[config.mk]
export PLATFORM = asap7
export DESIGN_NAME = inv_table_loader
export DESIGN_NICKNAME = d
export VERILOG_FILES = /design/src/rtl/inv_table_loader.sv
export SDC_FILE = /design/constraint.sdc
export NUM_CORES = 1
export LEC_CHECK = 0
export BUFFER_PORTS_ARGS = -buffer_cell BUFx4_ASAP7_75t_R
export CORE_MARGIN = 1
export CORE_UTILIZATION = 45
export CORNER = TC
export CTS_BUF_LIST = BUFx8_ASAP7_75t_R BUFx16f_ASAP7_75t_R
export DETAILED_ROUTE_END_ITERATION = 8
export PLACE_DENSITY = 0.7
export SLEW_MARGIN = 5
export SYNTH_ARGS = -nofsm -noshare
export SYNTH_HDL_FRONTEND = slang
export SYNTH_SLANG_ARGS = --single-unit
[constraint.sdc]
# times in ps, capacitances in fF
create_clock -name clk -period 631 [get_ports clk]
set_clock_uncertainty 10 [all_clocks]
set_input_delay 126.2 -clock clk [delete_from_list [all_inputs] [get_ports clk]]
set_output_delay 126.2 -clock clk [all_outputs]
set_load 1 [all_outputs]
[src/rtl/inv_table_loader.sv]
// Byte-stream loader for the reciprocal table: packs 5 big-endian bytes per entry and writes DEPTH entries.
// Define TBL_VERIFY_EN to add a read-back check (VRD/VCMP) after every write with sticky error reporting.
module inv_table_loader #(
    parameter int DEPTH  = 1024,
    parameter int ADDR_W = 10,
    parameter int DATA_W = 36
) (
    input  logic              clk,
    input  logic              rstn,
    input  logic              start,
    input  logic [7:0]        in_data,
    input  logic              in_valid,
    output logic              in_ready,
    output logic              tbl_we,
    output logic [ADDR_W-1:0] tbl_addr,
    output logic [DATA_W-1:0] tbl_din,
    input  logic [DATA_W-1:0] tbl_dout,
    output logic              busy,
    output logic              done,
    output logic              error,
    output logic [ADDR_W-1:0] err_addr
);

    localparam logic [ADDR_W-1:0] LAST_ADDR = ADDR_W'(DEPTH - 1);

`ifdef TBL_VERIFY_EN
    typedef enum logic [2:0] {
        S_IDLE, S_RECV, S_WRITE, S_VRD, S_VCMP, S_DONE
    } state_t;
`else
    typedef enum logic [2:0] {
        S_IDLE, S_RECV, S_WRITE, S_DONE
    } state_t;
`endif

    state_t            r_state;
    state_t            w_nextState;
    logic [2:0]        r_byteCnt;
    logic [31:0]       r_shift;
    logic [ADDR_W-1:0] r_addr;
    logic [ADDR_W-1:0] r_tblAddr;
    logic [DATA_W-1:0] r_tblDin;
    logic [39:0]       w_word;
    logic              w_startLoad;
    logic              w_byteTake;
    logic              w_loadWord;
    logic              w_advance;
    logic              w_isLast;
    logic              w_unused;
`ifdef TBL_VERIFY_EN
    logic              w_checkWord;
`endif

    // The fifth byte is taken straight from the input so the word is ready when WRITE begins.
    assign w_word   = {r_shift, in_data};
    assign w_isLast = (r_addr == LAST_ADDR);
    assign tbl_addr = r_tblAddr;
    assign tbl_din  = r_tblDin;
    assign w_unused = ^{w_word, tbl_dout};

    always_ff @(posedge clk) begin
        if (!rstn) begin
            r_state <= S_IDLE;
        end else begin
            r_state <= w_nextState;
        end
    end

    always_comb begin
        w_nextState = r_state;
        in_ready    = 1'b0;
        tbl_we      = 1'b0;
        busy        = 1'b1;
        done        = 1'b0;
        w_startLoad = 1'b0;
        w_byteTake  = 1'b0;
        w_loadWord  = 1'b0;
        w_advance   = 1'b0;
`ifdef TBL_VERIFY_EN
        w_checkWord = 1'b0;
`endif
        case (r_state)
            S_IDLE: begin
                busy = 1'b0;
                if (start) begin
                    w_startLoad = 1'b1;
                    w_nextState = S_RECV;
                end
            end
            S_RECV: begin
                in_ready = 1'b1;
                if (in_valid) begin
                    w_byteTake = 1'b1;
                    if (r_byteCnt == 3'd4) begin
                        w_loadWord  = 1'b1;
                        w_nextState = S_WRITE;
                    end
                end
            end
            S_WRITE: begin
                tbl_we = 1'b1;
`ifdef TBL_VERIFY_EN
                w_nextState = S_VRD;
`else
                w_advance   = 1'b1;
                w_nextState = w_isLast ? S_DONE : S_RECV;
`endif
            end
`ifdef TBL_VERIFY_EN
            S_VRD: begin
                w_nextState = S_VCMP;
            end
            S_VCMP: begin
                w_checkWord = 1'b1;
                w_advance   = 1'b1;
                w_nextState = w_isLast ? S_DONE : S_RECV;
            end
`endif
            S_DONE: begin
                busy        = 1'b0;
                done        = 1'b1;
                w_nextState = S_IDLE;
            end
            default: begin
                w_nextState = S_IDLE;
            end
        endcase
    end

    // The address counter saturates at the last entry so a load can never wrap onto address 0.
    always_ff @(posedge clk) begin
        if (!rstn) begin
            r_byteCnt <= '0;
            r_shift   <= '0;
            r_addr    <= '0;
            r_tblAddr <= '0;
            r_tblDin  <= '0;
        end else begin
            if (w_startLoad) begin
                r_addr    <= '0;
                r_byteCnt <= '0;
            end
            if (w_byteTake) begin
                r_shift   <= {r_shift[23:0], in_data};
                r_byteCnt <= (r_byteCnt == 3'd4) ? 3'd0 : r_byteCnt + 3'd1;
            end
            if (w_loadWord) begin
                r_tblAddr <= r_addr;
                r_tblDin  <= w_word[DATA_W-1:0];
            end
            if (w_advance && !w_isLast) begin
                r_addr <= r_addr + ADDR_W'(1);
            end
        end
    end

`ifdef TBL_VERIFY_EN
    logic              r_error;
    logic [ADDR_W-1:0] r_errAddr;

    // Only the first mismatch of a load is recorded; later ones leave error/err_addr untouched.
    always_ff @(posedge clk) begin
        if (!rstn) begin
            r_error   <= 1'b0;
            r_errAddr <= '0;
        end else if (w_startLoad) begin
            r_error   <= 1'b0;
            r_errAddr <= '0;
        end else if (w_checkWord && !r_error && (tbl_dout != r_tblDin)) begin
            r_error   <= 1'b1;
            r_errAddr <= r_tblAddr;
        end
    end

    assign error    = r_error;
    assign err_addr = r_errAddr;
`else
    assign error    = 1'b0;
    assign err_addr = '0;
`endif

endmodule

==> Flow_metrics.wiki, run 1 <==
{| class="wikitable"
! Metric !! Value
|-
| Run status || finished, final reports clean
|-
| Startpoint of the lowest-slack register-to-register path || r_state[0]$_SDFFE_PN0P_
|-
| Count of synthesis-stage warnings from yosys || 1
|-
| Core region area || 124 sq um
|-
| Count of H-tree levels built during CTS || 3
|-
| Unique masters post-synth || 37
|-
| TritonCTS clock tree || done
|-
| Slowest stage cell on the critical path || DFFHQNx1_ASAP7_75t_R
|-
| Area growth syn-to-layout || 13.8%
|-
| Mean Syn Cell Area || 0.130 sq um
|-
| Max Root-Sink Buffers || 2
|-
| CP Max Fanout || 11
|-
| Port Buffer Count || slightly above 60
|-
| 1st-iter DRT viols || 131
|-
| Clock insertion delay at the later pin of the skew report || 54 ps
|-
| Min-delay src || r_addr[7]$_SDFFE_PN0P_
|-
| Final net count || 525
|-
| Ordered cell list for the critical path || INVx1, NAND2x2, INVx6, OR2x2, BUFx4
|-
| Final period demand of the worst path || 444 ps
|-
| First-pass GRT wire length || 1590 um
|-
| Count of vias placed by the detailed router || between 3000 and 4000
|-
| Critical Path RT || 495 ps
|-
| Fraction of registers with async set/reset || 0%
|-
| Clock slew seen by the registers of the worst setup and hold paths || 17 ps
|-
| Fraction of layout cells with a size suffix above 1 || roughly 40%
|-
| Antenna-violating nets left || 0
|-
| Count of pins over their slew limit || 0
|-
| Count of state elements after synthesis || 89
|-
| Post-detailed-routing wire length || 951 um
|-
| TritonRoute pass-1 iters || 4
|-
| Slowest cell delay on critical path || 77 ps
|-
| Buffers inserted during post-CTS setup optimization || 0
|-
| Instance count of the mapped netlist || 437
|-
| Worst setup EP type || primary output
|-
| Library cell used as clock root buffer || BUFx8_ASAP7_75t_R
|-
| WL per Instance || 1.69 um
|-
| RD Place Congestion || 0.504
|-
| Layout Utilization || 52.1%
|-
| Leakage || 66.7 nW
|-
| Power per unit of standard cell area || 4900 nW/um^2
|-
| Die Outline Area || 175 sq um
|-
| Total CTS buffers || 9
|-
| Min-Delay Path Class || reg -> reg
|-
| Starting Density || 45.8%
|-
| Overall routing resource usage || between 6 and 7%
|-
| Worst rel slew slack || 35.1%
|-
| Most numerous cell in the Yosys netlist || DFFHQNx1_ASAP7_75t_R
|-
| Half-perimeter wire length after detailed placement || 640 um
|-
| Number of top-level design ports || 109
|-
| CP arrival || roughly 310 ps
|-
| Rows || between 40 and 50
|-
| Cell types occupying the most area after synthesis || DFFHQNx1_ASAP7_75t_R (46%), OA211x2_ASAP7_75t_R (16%), NAND2x1_ASAP7_75t_R (11%), INVx1_ASAP7_75t_R (5.6%), BUFx2_ASAP7_75t_R (4.4%)
|-
| Final setup violation count || 0
|-
| Dominant cell type by area after synthesis || DFFHQNx1_ASAP7_75t_R
|-
| Pin count of the biggest net entering global routing || 94
|-
| Die extent in y || 13.2 um
|-
| Hold bufs inserted after CTS || 0
|-
| Vias per Instance || roughly 6.6
|-
| Combined area of all synthesized cells || ~57 sq um
|-
| Worst-Margin Slew || 208 ps
|-
| Clk sink count || 89
|-
| Max Clock Freq || 2.25 GHz
|-
| Family with the most delay on the worst path || buffers and inverters
|-
| Fin crit share || 70.3%
|-
| Kind of critical path || reg -> out
|-
| Max Cap Viol || 0
|-
| Final sum of negative setup slack || 0 ps
|-
| Peak ir drop on the vdd network || 2380 uV
|-
| Post-route DRC || 0
|-
| Part of the Yosys area used for sequential elements || 45.8%
|-
| RSZ-0062 raised after global routing || no
|-
| Resized Gates After CTS || 0
|-
| Overall die width || 13.2 um
|-
| CP Buf/Inv Count || 3
|-
| Crit path launch type || register
|-
| Number of failing hold endpoints at the final stage || 0
|-
| Most instantiated cells after synthesis || DFFHQNx1_ASAP7_75t_R (89), OA211x2_ASAP7_75t_R (79), INVx1_ASAP7_75t_R (73)
|-
| Global route overflow || 0
|-
| Inserted Diodes || 0
|-
| Critical path origin || r_state[1]$_SDFFE_PN0P_
|-
| Via count of the first global-routing pass || ~3500
|-
| Area share of the leading cell type in the synthesized netlist || 45.8%
|-
| Primary flip-flop cell chosen by synthesis mapping || DFFHQNx1_ASAP7_75t_R
|}
-- worst paths after layout --
kind              depth (start not counted)  slack [ps]                   endpoint
hold reg to reg                           1          54     r_addr[7]$_SDFFE_PN0P_
setup reg to reg                          4         275  r_byteCnt[2]$_SDFFE_PN0P_
setup / recovery                          5         187                       busy
hold / removal                            1          54     r_addr[7]$_SDFFE_PN0P_
-- layout by cell type (no fill, tap or decap), types with 2 or more instances in the layout --
master / Yosys / routed
DFFHQNx1_ASAP7_75t_R: 89 / 89
OA211x2_ASAP7_75t_R: 79 / 79
INVx1_ASAP7_75t_R: 73 / 73
NAND2x1_ASAP7_75t_R: 69 / 69
BUFx4_ASAP7_75t_R: 0 / 61
TIELOx1_ASAP7_75t_R: 1 / 11
BUFx8_ASAP7_75t_R: 0 / 11
OR2x2_ASAP7_75t_R: 10 / 10
AO21x1_ASAP7_75t_R: 10 / 10
AND2x2_ASAP7_75t_R: 8 / 8
OA21x2_ASAP7_75t_R: 7 / 7
OR3x1_ASAP7_75t_R: 6 / 6
AND5x1_ASAP7_75t_R: 4 / 4
AND4x1_ASAP7_75t_R: 4 / 4
NOR2x1_ASAP7_75t_R: 3 / 3
AND3x1_ASAP7_75t_R: 3 / 3
OR4x1_ASAP7_75t_R: 3 / 3
OR5x1_ASAP7_75t_R: 2 / 2
OR3x2_ASAP7_75t_R: 2 / 2
AOI21x1_ASAP7_75t_R: 2 / 2
AO32x1_ASAP7_75t_R: 2 / 2
NOR3x1_ASAP7_75t_R: 2 / 2
OAI21x1_ASAP7_75t_R: 2 / 2
INVx5_ASAP7_75t_R: 0 / 2
BUFx3_ASAP7_75t_R: 4 / 2
-- cell type report --
type | instances | area, sq um
fillers | 642 | 59.3
multi-input cells | 229 | 23.7
clock buffers | 11 | 1.92
tie cells | 11 | 0.481
inverters | 74 | 3.31
flip-flops and latches | 89 | 26.0
repair buffers | 63 | 6.40
clock inverters | 4 | 0.335
well taps | 82 | 2.39
-- sequential cells by signal (all words and copies together) (netlist names) --
signal and flops:
r_state 2, tbl_din 36, tbl_addr 10, r_addr 10, r_byteCnt 3, r_shift 28
-- cells by family (layout without fill, tap and decap cells) --
group                     count (synthesis)  after routing  share of synthesized area (%)
AOI/OAI and AO/OA                       106            106                           21.4
xor gates and xnor gates                  1              1                          0.283
DFF                                      89             89                           45.8
and+or+nand+nor                         122            122                           20.1
other                                     1             11                         0.0772
buffers and inverters                   118            152                           12.3
-- metrics by stage --
stage                     hold WS (ps)  std cells  power, mW  area [sq um]  setup WS (ps)
after detailed placement          54.5        548      0.201          62.2            250
after CTS                         54.5        563      0.318          64.5            187
final                             54.0        563      0.316          64.5            187
after floorplan                   49.8        447      0.199          57.1            316
after global placement            52.9        548      0.201          62.2            253
after global routing              56.8        563      0.324          64.5            171
-- power breakdown --
group	switching (mW)	internal (mW)
logic	0.00961	0.00915
clock network	0.0584	0.0621
registers	0.00417	0.172
-- metal layers --
| layer | wire, um | track usage (%) |
|---|---|---|
| M6 | 0 | 0 |
| M5 | 42 | 3.21 |
| M4 | 68 | 2.64 |
| M7 | 0 | 0 |
| M3 | 434 | 12.4 |
| M2 | 405 | 15.8 |
Note: power is estimated with default switching activity, not from simulation.
==> inputs of run 2 (changes only) <==
==> constraint.sdc (replaced) <==
# times in ps, capacitances in fF
create_clock -name clk -period 420 [get_ports clk]
set_clock_uncertainty 10 [all_clocks]
set_input_delay 84 -clock clk [delete_from_list [all_inputs] [get_ports clk]]
set_output_delay 84 -clock clk [all_outputs]
set_load 1 [all_outputs]
==> run 2 against run 1 <==
Sequential cell count unchanged; cell count is 0.36% higher; global-route usage is 0.064 points higher; worst setup slack got worse by 170 ps; combinational power increased by 49%; critical path depth stayed put; utilization grew 0.47 points; final area grew 0.90%; hold slack improved by 1.7 ps; sequential power grew 51%; non-clock buffer count up 1; critical path type unchanged; critical endpoint unchanged.
==> Flow_metrics.wiki, run 2 (synthesis gave the netlist of run 1 again) <==
{| class="wikitable"
! Metric !! Value
|-
| Run status || finished, final reports clean (unchanged)
|-
| Area of all placed cells without fillers || 65.1 sq um (was 64.5 sq um)
|-
| Most frequent standard cell in the layout excluding fill and tap cells || DFFHQNx1_ASAP7_75t_R (unchanged)
|-
| First-pass GRT wire length || 1600 um (was 1590 um)
|-
| M4 wirelength from detailed routing || 69 um (was 68 um)
|-
| Clock Power Share || 40.0% (was 38.2%)
|-
| Antenna-violating nets left || 0 (unchanged)
|-
| Clk sink count || 89 (unchanged)
|-
| Leading cell types in the layout, fill and taps excluded || DFFHQNx1_ASAP7_75t_R (89), OA211x2_ASAP7_75t_R (79), INVx1_ASAP7_75t_R (74) (was DFFHQNx1_ASAP7_75t_R (89), OA211x2_ASAP7_75t_R (79), INVx1_ASAP7_75t_R (73))
|-
| Total Power || 0.488 mW (was 0.316 mW)
|-
| Worst setup slack after layout || 19.7 ps (was 187 ps)
|-
| Net switching component of the power || 0.114 mW (was 0.0722 mW)
|-
| Startpoint of the lowest-slack register-to-register path || r_state[0]$_SDFFE_PN0P_ (unchanged)
|-
| TritonRoute pass-1 iters || 3 (was 4)
|-
| Max reg flops || 36 (unchanged)
|-
| Via count of the first global-routing pass || 3502 (was 3488)
|-
| RD Place Congestion || 0.505 (was 0.504)
|-
| Global route overflow || 0 (unchanged)
|-
| Starting Density || 45.8% (unchanged)
|-
| Slowest stage cell on the critical path || DFFHQNx1_ASAP7_75t_R (unchanged)
|-
| Die extent in y || 13.2 um (unchanged)
|-
| Peak ir drop on the vdd network || 3260 uV (was 2380 uV)
|-
| Total CTS buffers || 9 (unchanged)
|-
| Worst setup endpoint || busy (unchanged)
|-
| RSZ-0062 raised after global routing || no (unchanged)
|-
| 1st-iter DRT viols || 145 (was 131)
|-
| Total of fill cells in the finished design || 647 (was 642)
|-
| Clock slew seen by the registers of the worst setup and hold paths || 17 ps (about the same)
|-
| Total cell area at the placement stage || 62.4 sq um (was 62.2 sq um)
|-
| Post-detailed-routing wire length || 962 um (was 951 um)
|-
| WL per Instance || 1.70 um (was 1.69 um)
|-
| Worst hold slack || 55.8 ps (was 54.0 ps)
|-
| CP Max Fanout || 11 (unchanged)
|-
| Overall die width || 13.2 um (unchanged)
|-
| Kind of critical path || reg -> out (unchanged)
|-
| Count of pins over their slew limit || 0 (unchanged)
|-
| Final setup violation count || 0 (unchanged)
|-
| Gate power share || 5.8% (was 6.0%)
|-
| Critical Path RT || 326 ps (was 495 ps)
|-
| Clock insertion delay at the later pin of the skew report || 55 ps (was 54 ps)
|-
| Critical path origin || r_state[1]$_SDFFE_PN0P_ (unchanged)
|-
| Placed insts || 549 (was 548)
|-
| Rows || 41 (unchanged)
|-
| Library cell used as clock root buffer || BUFx8_ASAP7_75t_R (unchanged)
|-
| Crit Reg-Reg Endpoint || tbl_din[13]$_SDFFE_PN0P_ (was r_byteCnt[2]$_SDFFE_PN0P_)
|-
| Flop-to-flop setup slack || 103 ps (was 275 ps)
|-
| Leakage || 67.4 nW (was 66.7 nW)
|-
| Layout Utilization || 52.6% (was 52.1%)
|-
| Power per unit of standard cell area || 7510 nW/um^2 (was 4900 nW/um^2)
|-
| Max Clock Freq || 2.50 GHz
|-
| Post-route insts no fill || 565 (was 563)
|-
| Vias per Instance || 6.58 (was 6.61)
|-
| Hold bufs inserted after CTS || 0 (unchanged)
|-
| Fin crit share || between 90% and 100%
|-
| Worst rel slew slack || 53.0% (was 35.1%)
|-
| Final sum of negative setup slack || 0 ps (unchanged)
|-
| Die Outline Area || 175 sq um (unchanged)
|-
| Final net count || 526 (was 525)
|-
| Cell Int Power || 0.375 mW (was 0.243 mW)
|-
| Ordered cell list for the critical path || INVx1, NAND2x2, INVx6, OR2x2, BUFx4 (unchanged)
|-
| Setup slack at placement || 81.4 ps (was 250 ps)
|-
| Post-route DRC || 0 (unchanged)
|-
| TritonCTS clock tree || done (unchanged)
|-
| Min-Delay Path Class || reg -> reg (unchanged)
|-
| Wl on M2 || 398 um (was 405 um)
|-
| Fraction of power spent switching nets || 23.3% (was 22.9%)
|-
| M3 Routed Length || 456 um (was 434 um)
|-
| Core region area || 124 sq um (unchanged)
|-
| Fraction of layout cells with a size suffix above 1 || 40.0% (was 39.9%)
|-
| Port Buffer Count || 61 (unchanged)
|-
| R2R depth || 5 (was 4)
|-
| Count of H-tree levels built during CTS || 3 (unchanged)
|-
| Final period demand of the worst path || approximately 400 ps
|-
| Slowest cell delay on critical path || 76 ps (was 77 ps)
|-
| Overall routing resource usage || 6.94% (was 6.87%)
|-
| Buffers inserted during post-CTS setup optimization || 0 (unchanged)
|-
| Max Cap Viol || 0 (unchanged)
|-
| Worst setup EP type || primary output (unchanged)
|-
| Crit path launch type || register (unchanged)
|-
| Max Root-Sink Buffers || 2 (unchanged)
|-
| Inserted Diodes || 0 (unchanged)
|-
| Register share of total power || 54.2% (was 55.9%)
|-
| Number of failing hold endpoints at the final stage || 0 (unchanged)
|-
| Half-perimeter wire length after detailed placement || 652 um (was 640 um)
|-
| Pin count of the biggest net entering global routing || 94 (unchanged)
|-
| Resized Gates After CTS || 0 (unchanged)
|-
| CP arrival || 306 ps (was 308 ps)
|-
| Number of top-level design ports || 109 (unchanged)
|-
| Area growth syn-to-layout || 14.8% (was 13.8%)
|-
| Worst-Margin Slew || 150 ps (was 208 ps)
|-
| Count of vias placed by the detailed router || 3718 (was 3721)
|}
## run 2: cell type report
class                      count  area, sq um  area share, %
sequential                    89         26.0           39.9
multi-input combinational    229         23.7           36.4
timing repair buffer          64         6.55           10.1
tie                           11        0.481          0.739
tap                           82         2.39           3.67
inverter                      74         3.31           5.09
clock inverter                 5        0.627          0.963
clock buffer                  11         2.07           3.18
## run 2: worst min-delay path by stage
stage | depth (start not counted) | slack, ps | to | startpoint
2_1_floorplan | 1 | 50 | r_addr[7]$_SDFFE_PN0P_ | r_addr[7]$_SDFFE_PN0P_
3_3_place_gp | 1 | 53 | r_addr[7]$_SDFFE_PN0P_ | r_addr[7]$_SDFFE_PN0P_
3_5_place_dp | 1 | 56 | r_addr[7]$_SDFFE_PN0P_ | r_addr[7]$_SDFFE_PN0P_
4_1_cts | 1 | 56 | r_addr[7]$_SDFFE_PN0P_ | r_addr[7]$_SDFFE_PN0P_
5_1_grt | 2 | 54 | r_shift[1]$_SDFFE_PN0P_ | in_data[1]
6_report | 1 | 56 | r_addr[7]$_SDFFE_PN0P_ | r_addr[7]$_SDFFE_PN0P_
## run 2: layer usage
layer / GRT usage, % / share of wire [%] / vias up
M7: 0 / 0 / -
M6: 0 / 0 / 0
M5: 3.05 / 4.0 / 0
M4: 2.67 / 7.2 / 51
M3: 12.8 / 47 / 174
M2: 15.8 / 41 / 1980
M1: - / - / 1513
## run 2: power groups by stage
stage	Combinational, mW	Clock [mW]	Sequential, mW
2_1_floorplan	0.0259	0	0.273
6_report	0.0281	0.195	0.265
4_1_cts	0.0282	0.198	0.265
3_3_place_gp	0.0278	0	0.274
5_1_grt	0.0300	0.206	0.265
3_5_place_dp	0.0280	0	0.274
## run 2: worst max-delay path: cells and delay by family (launching register included)
family,cells,cell delay (ps)
buffers and inverters,3,97
DFF,1,76
and+or+nand+nor,2,77
==> inputs of run 3 (changes only) <==
--- a/config.mk
+++ b/config.mk
@@ -6,7 +6,7 @@
 export NUM_CORES = 1
 export LEC_CHECK = 0
 export BUFFER_PORTS_ARGS = -buffer_cell BUFx4_ASAP7_75t_R
-export CORE_MARGIN = 1
+export CORE_MARGIN = 3
 export CORE_UTILIZATION = 45
 export CORNER = TC
 export CTS_BUF_LIST = BUFx8_ASAP7_75t_R BUFx16f_ASAP7_75t_R
==> constraint.sdc (replaced) <==
# times in ps, capacitances in fF
create_clock -name clk -period 401 [get_ports clk]
set_clock_uncertainty 10 [all_clocks]
set_input_delay 80.2 -clock clk [delete_from_list [all_inputs] [get_ports clk]]
set_output_delay 80.2 -clock clk [all_outputs]
set_load 1 [all_outputs]
==> run 3 against run 2 <==
Die area increased by 70%; sequential power increased by 5%; final area decreased by 0.56%; sequential cell count unchanged; critical path type unchanged; worst setup slack improved by 4.6 ps; first-iteration DRC count decreased by 21%; utilization increased by 1.0 points; non-clock buffer count decreased by 1; via count decreased by 1.6%; sequential share of layout area increased by 0.22 points; count of clock-buffer cells in the layout unchanged.
==> Flow_metrics.wiki, run 3 (synthesis gave the netlist of run 1 again) <==
{| class="wikitable"
! Metric !! Value
|-
| Port Buffer Count || 61 (unchanged)
|-
| Inserted Diodes || 0 (unchanged)
|-
| Post-detailed-routing wire length || 1080 um (was 962 um)
|-
| Gate power share || 5.8% (about the same)
|-
| Power per unit of standard cell area || 7810 nW/um^2 (was 7510 nW/um^2)
|-
| Rows || 40 (was 41)
|-
| Max Cap Viol || 0 (unchanged)
|-
| Critical Path RT || 311 ps (was 326 ps)
|-
| Crit Reg-Reg Endpoint || tbl_din[35]$_SDFFE_PN0P_ (was tbl_din[13]$_SDFFE_PN0P_)
|-
| R2R depth || 5 (unchanged)
|-
| Worst setup slack after layout || 24.3 ps (was 19.7 ps)
|-
| Clock Power Share || 39.3% (was 40.0%)
|-
| Total CTS buffers || 9 (unchanged)
|-
| Final setup violation count || 0 (unchanged)
|-
| Clock slew seen by the registers of the worst setup and hold paths || 18 ps (was 17 ps)
|-
| TritonRoute pass-1 iters || 4 (was 3)
|-
| Setup slack at placement || 63.0 ps (was 81.4 ps)
|-
| Kind of critical path || reg -> out (unchanged)
|-
| Final period demand of the worst path || roughly 380 ps
|-
| Peak ir drop on the vdd network || 3340 uV (was 3260 uV)
|-
| Leading cell types in the layout, fill and taps excluded || DFFHQNx1_ASAP7_75t_R (89), OA211x2_ASAP7_75t_R (79), INVx1_ASAP7_75t_R (74) (unchanged)
|-
| Fraction of power spent switching nets || 22.6% (was 23.3%)
|-
| CP arrival || 287 ps (was 306 ps)
|-
| CP Max Fanout || 11 (unchanged)
|-
| Count of cells along the worst hold path || 1 (unchanged)
|-
| 1st-iter DRT viols || 115 (was 145)
|-
| Flop-to-flop setup slack || 27 ps (was 103 ps)
|-
| Crit path launch type || register (unchanged)
|-
| Number of top-level design ports || 109 (unchanged)
|-
| Max Root-Sink Buffers || 2 (unchanged)
|-
| Starting Density || 46.9% (was 45.8%)
|-
| Final sum of negative setup slack || 0 ps (unchanged)
|-
| Max reg flops || 36 (unchanged)
|-
| Vias per Instance || 6.51 (was 6.58)
|-
| Run status || finished, final reports clean (unchanged)
|-
| Global route overflow || 0 (unchanged)
|-
| Leakage || 67.4 nW (about the same)
|-
| First-pass GRT wire length || 1690 um (was 1600 um)
|-
| Critical path origin || r_state[1]$_SDFFE_PN0P_ (unchanged)
|-
| Total Power || 0.505 mW (was 0.488 mW)
|-
| Fraction of layout cells with a size suffix above 1 || 39.8% (was 40.0%)
|-
| Startpoint of the lowest-slack register-to-register path || r_state[0]$_SDFFE_PN0P_ (unchanged)
|-
| RD Place Congestion || 0.530 (was 0.505)
|-
| Clock insertion delay at the later pin of the skew report || 54 ps (was 55 ps)
|-
| Clk sink count || 89 (unchanged)
|-
| Net switching component of the power || 0.114 mW (about the same)
|-
| Count of pins over their slew limit || 0 (unchanged)
|-
| Register share of total power || 54.9% (was 54.2%)
|-
| Worst rel slew slack || 27.4% (was 53.0%)
|-
| Overall routing resource usage || 4.35% (was 6.94%)
|-
| Library cell used as clock root buffer || BUFx8_ASAP7_75t_R (unchanged)
|-
| Worst-Margin Slew || 232 ps (was 150 ps)
|-
| Core region area || 121 sq um (was 124 sq um)
|-
| Most frequent standard cell in the layout excluding fill and tap cells || DFFHQNx1_ASAP7_75t_R (unchanged)
|-
| Hold bufs inserted after CTS || 0 (unchanged)
|-
| Worst setup EP type || primary output (unchanged)
|-
| Total of fill cells in the finished design || 626 (was 647)
|-
| Count of H-tree levels built during CTS || 3 (unchanged)
|-
| Post-route DRC || 0 (unchanged)
|-
| Post-route insts no fill || 562 (was 565)
|-
| Min-Delay Path Class || reg -> reg (unchanged)
|-
| Count of vias placed by the detailed router || 3658 (was 3718)
|-
| Die extent in y || 17.2 um (was 13.2 um)
|-
| Final net count || 525 (was 526)
|-
| Via count of the first global-routing pass || 3394 (was 3502)
|-
| Fin crit share || 93.9%
|-
| Antenna-violating nets left || 0 (unchanged)
|-
| Worst setup endpoint || busy (unchanged)
|-
| RSZ-0062 raised after global routing || no (unchanged)
|-
| Number of failing hold endpoints at the final stage || 0 (unchanged)
|-
| Placed insts || 546 (was 549)
|-
| Overall die width || 17.2 um (was 13.2 um)
|-
| Pin count of the biggest net entering global routing || 94 (unchanged)
|-
| WL per Instance || 1.92 um (was 1.70 um)
|-
| Max Clock Freq || around 2.7 GHz
|-
| Half-perimeter wire length after detailed placement || 776 um (was 652 um)
|-
| Die Outline Area || 297 sq um (was 175 sq um)
|-
| Cell Int Power || 0.391 mW (was 0.375 mW)
|-
| Area growth syn-to-layout || 14.2% (was 14.8%)
|-
| TritonCTS clock tree || done (unchanged)
|}
[run 3: layout make-up]
class	count	area (sq um)	area share, %
Tap cell	80	2.33	3.61
Sequential cell	89	26.0	40.1
Clock inverter	5	0.335	0.518
Multi-Input combinational cell	229	23.7	36.6
Tie cell	11	0.481	0.744
Inverter	74	3.32	5.14
Clock buffer	11	2.07	3.20
Timing Repair Buffer	63	6.52	10.1
[run 3: power by group through the flow]
stage,clock network (mW),registers [mW],logic (mW)
2_1_floorplan,0,0.286,0.0271
3_3_place_gp,0,0.287,0.0291
3_5_place_dp,0,0.287,0.0293
4_1_cts,0.201,0.278,0.0295
5_1_grt,0.210,0.277,0.0315
6_report,0.198,0.277,0.0295
[run 3: timing repair]
action / 4_1_cts / 5_1_grt
endpoints found under the setup margin: 0 / 1
setup buffers: 0 / 0
resized for setup: 0 / 1
[run 3: worst min-delay path by stage]
stage / slack, ps / to / start
floorplan: 50 / r_addr[7]$_SDFFE_PN0P_ / r_addr[7]$_SDFFE_PN0P_
CTS: 54 / r_shift[4]$_SDFFE_PN0P_ / in_data[4]
global placement: 53 / r_addr[7]$_SDFFE_PN0P_ / r_addr[7]$_SDFFE_PN0P_
finish: 55 / r_addr[7]$_SDFFE_PN0P_ / r_addr[7]$_SDFFE_PN0P_
global route: 52 / r_shift[4]$_SDFFE_PN0P_ / in_data[4]
detailed placement: 54 / r_addr[7]$_SDFFE_PN0P_ / r_addr[7]$_SDFFE_PN0P_
[run 3: through the flow]
step | util [%] | hold WS [ps] | cell area, sq um
floorplan | - | 49.8 | 57.1
global placement | 51.6 | 53.4 | 62.3
detailed placement | 51.6 | 54.0 | 62.3
CTS | 53.6 | 54.2 | 64.7
global route | 53.6 | 51.8 | 64.7
finish | 53.6 | 54.7 | 64.7
[run 3: routing by layer]
| layer | wire length, um | global-route usage [%] |
|---|---|---|
| M4 | 111 | 2.39 |
| M7 | 0 | 0 |
| M6 | 0 | 0 |
| M3 | 453 | 7.45 |
| M5 | 66 | 2.22 |
| M2 | 445 | 9.42 |
[run 3: worst max-delay path: stages, from the launching register on]
cell and delay [ps]:
DFFHQNx1_ASAP7_75t_R 79, INVx2_ASAP7_75t_R 37, NAND2x2_ASAP7_75t_R 42, INVx6_ASAP7_75t_R 19, OR2x2_ASAP7_75t_R 26, BUFx4_ASAP7_75t_R 25
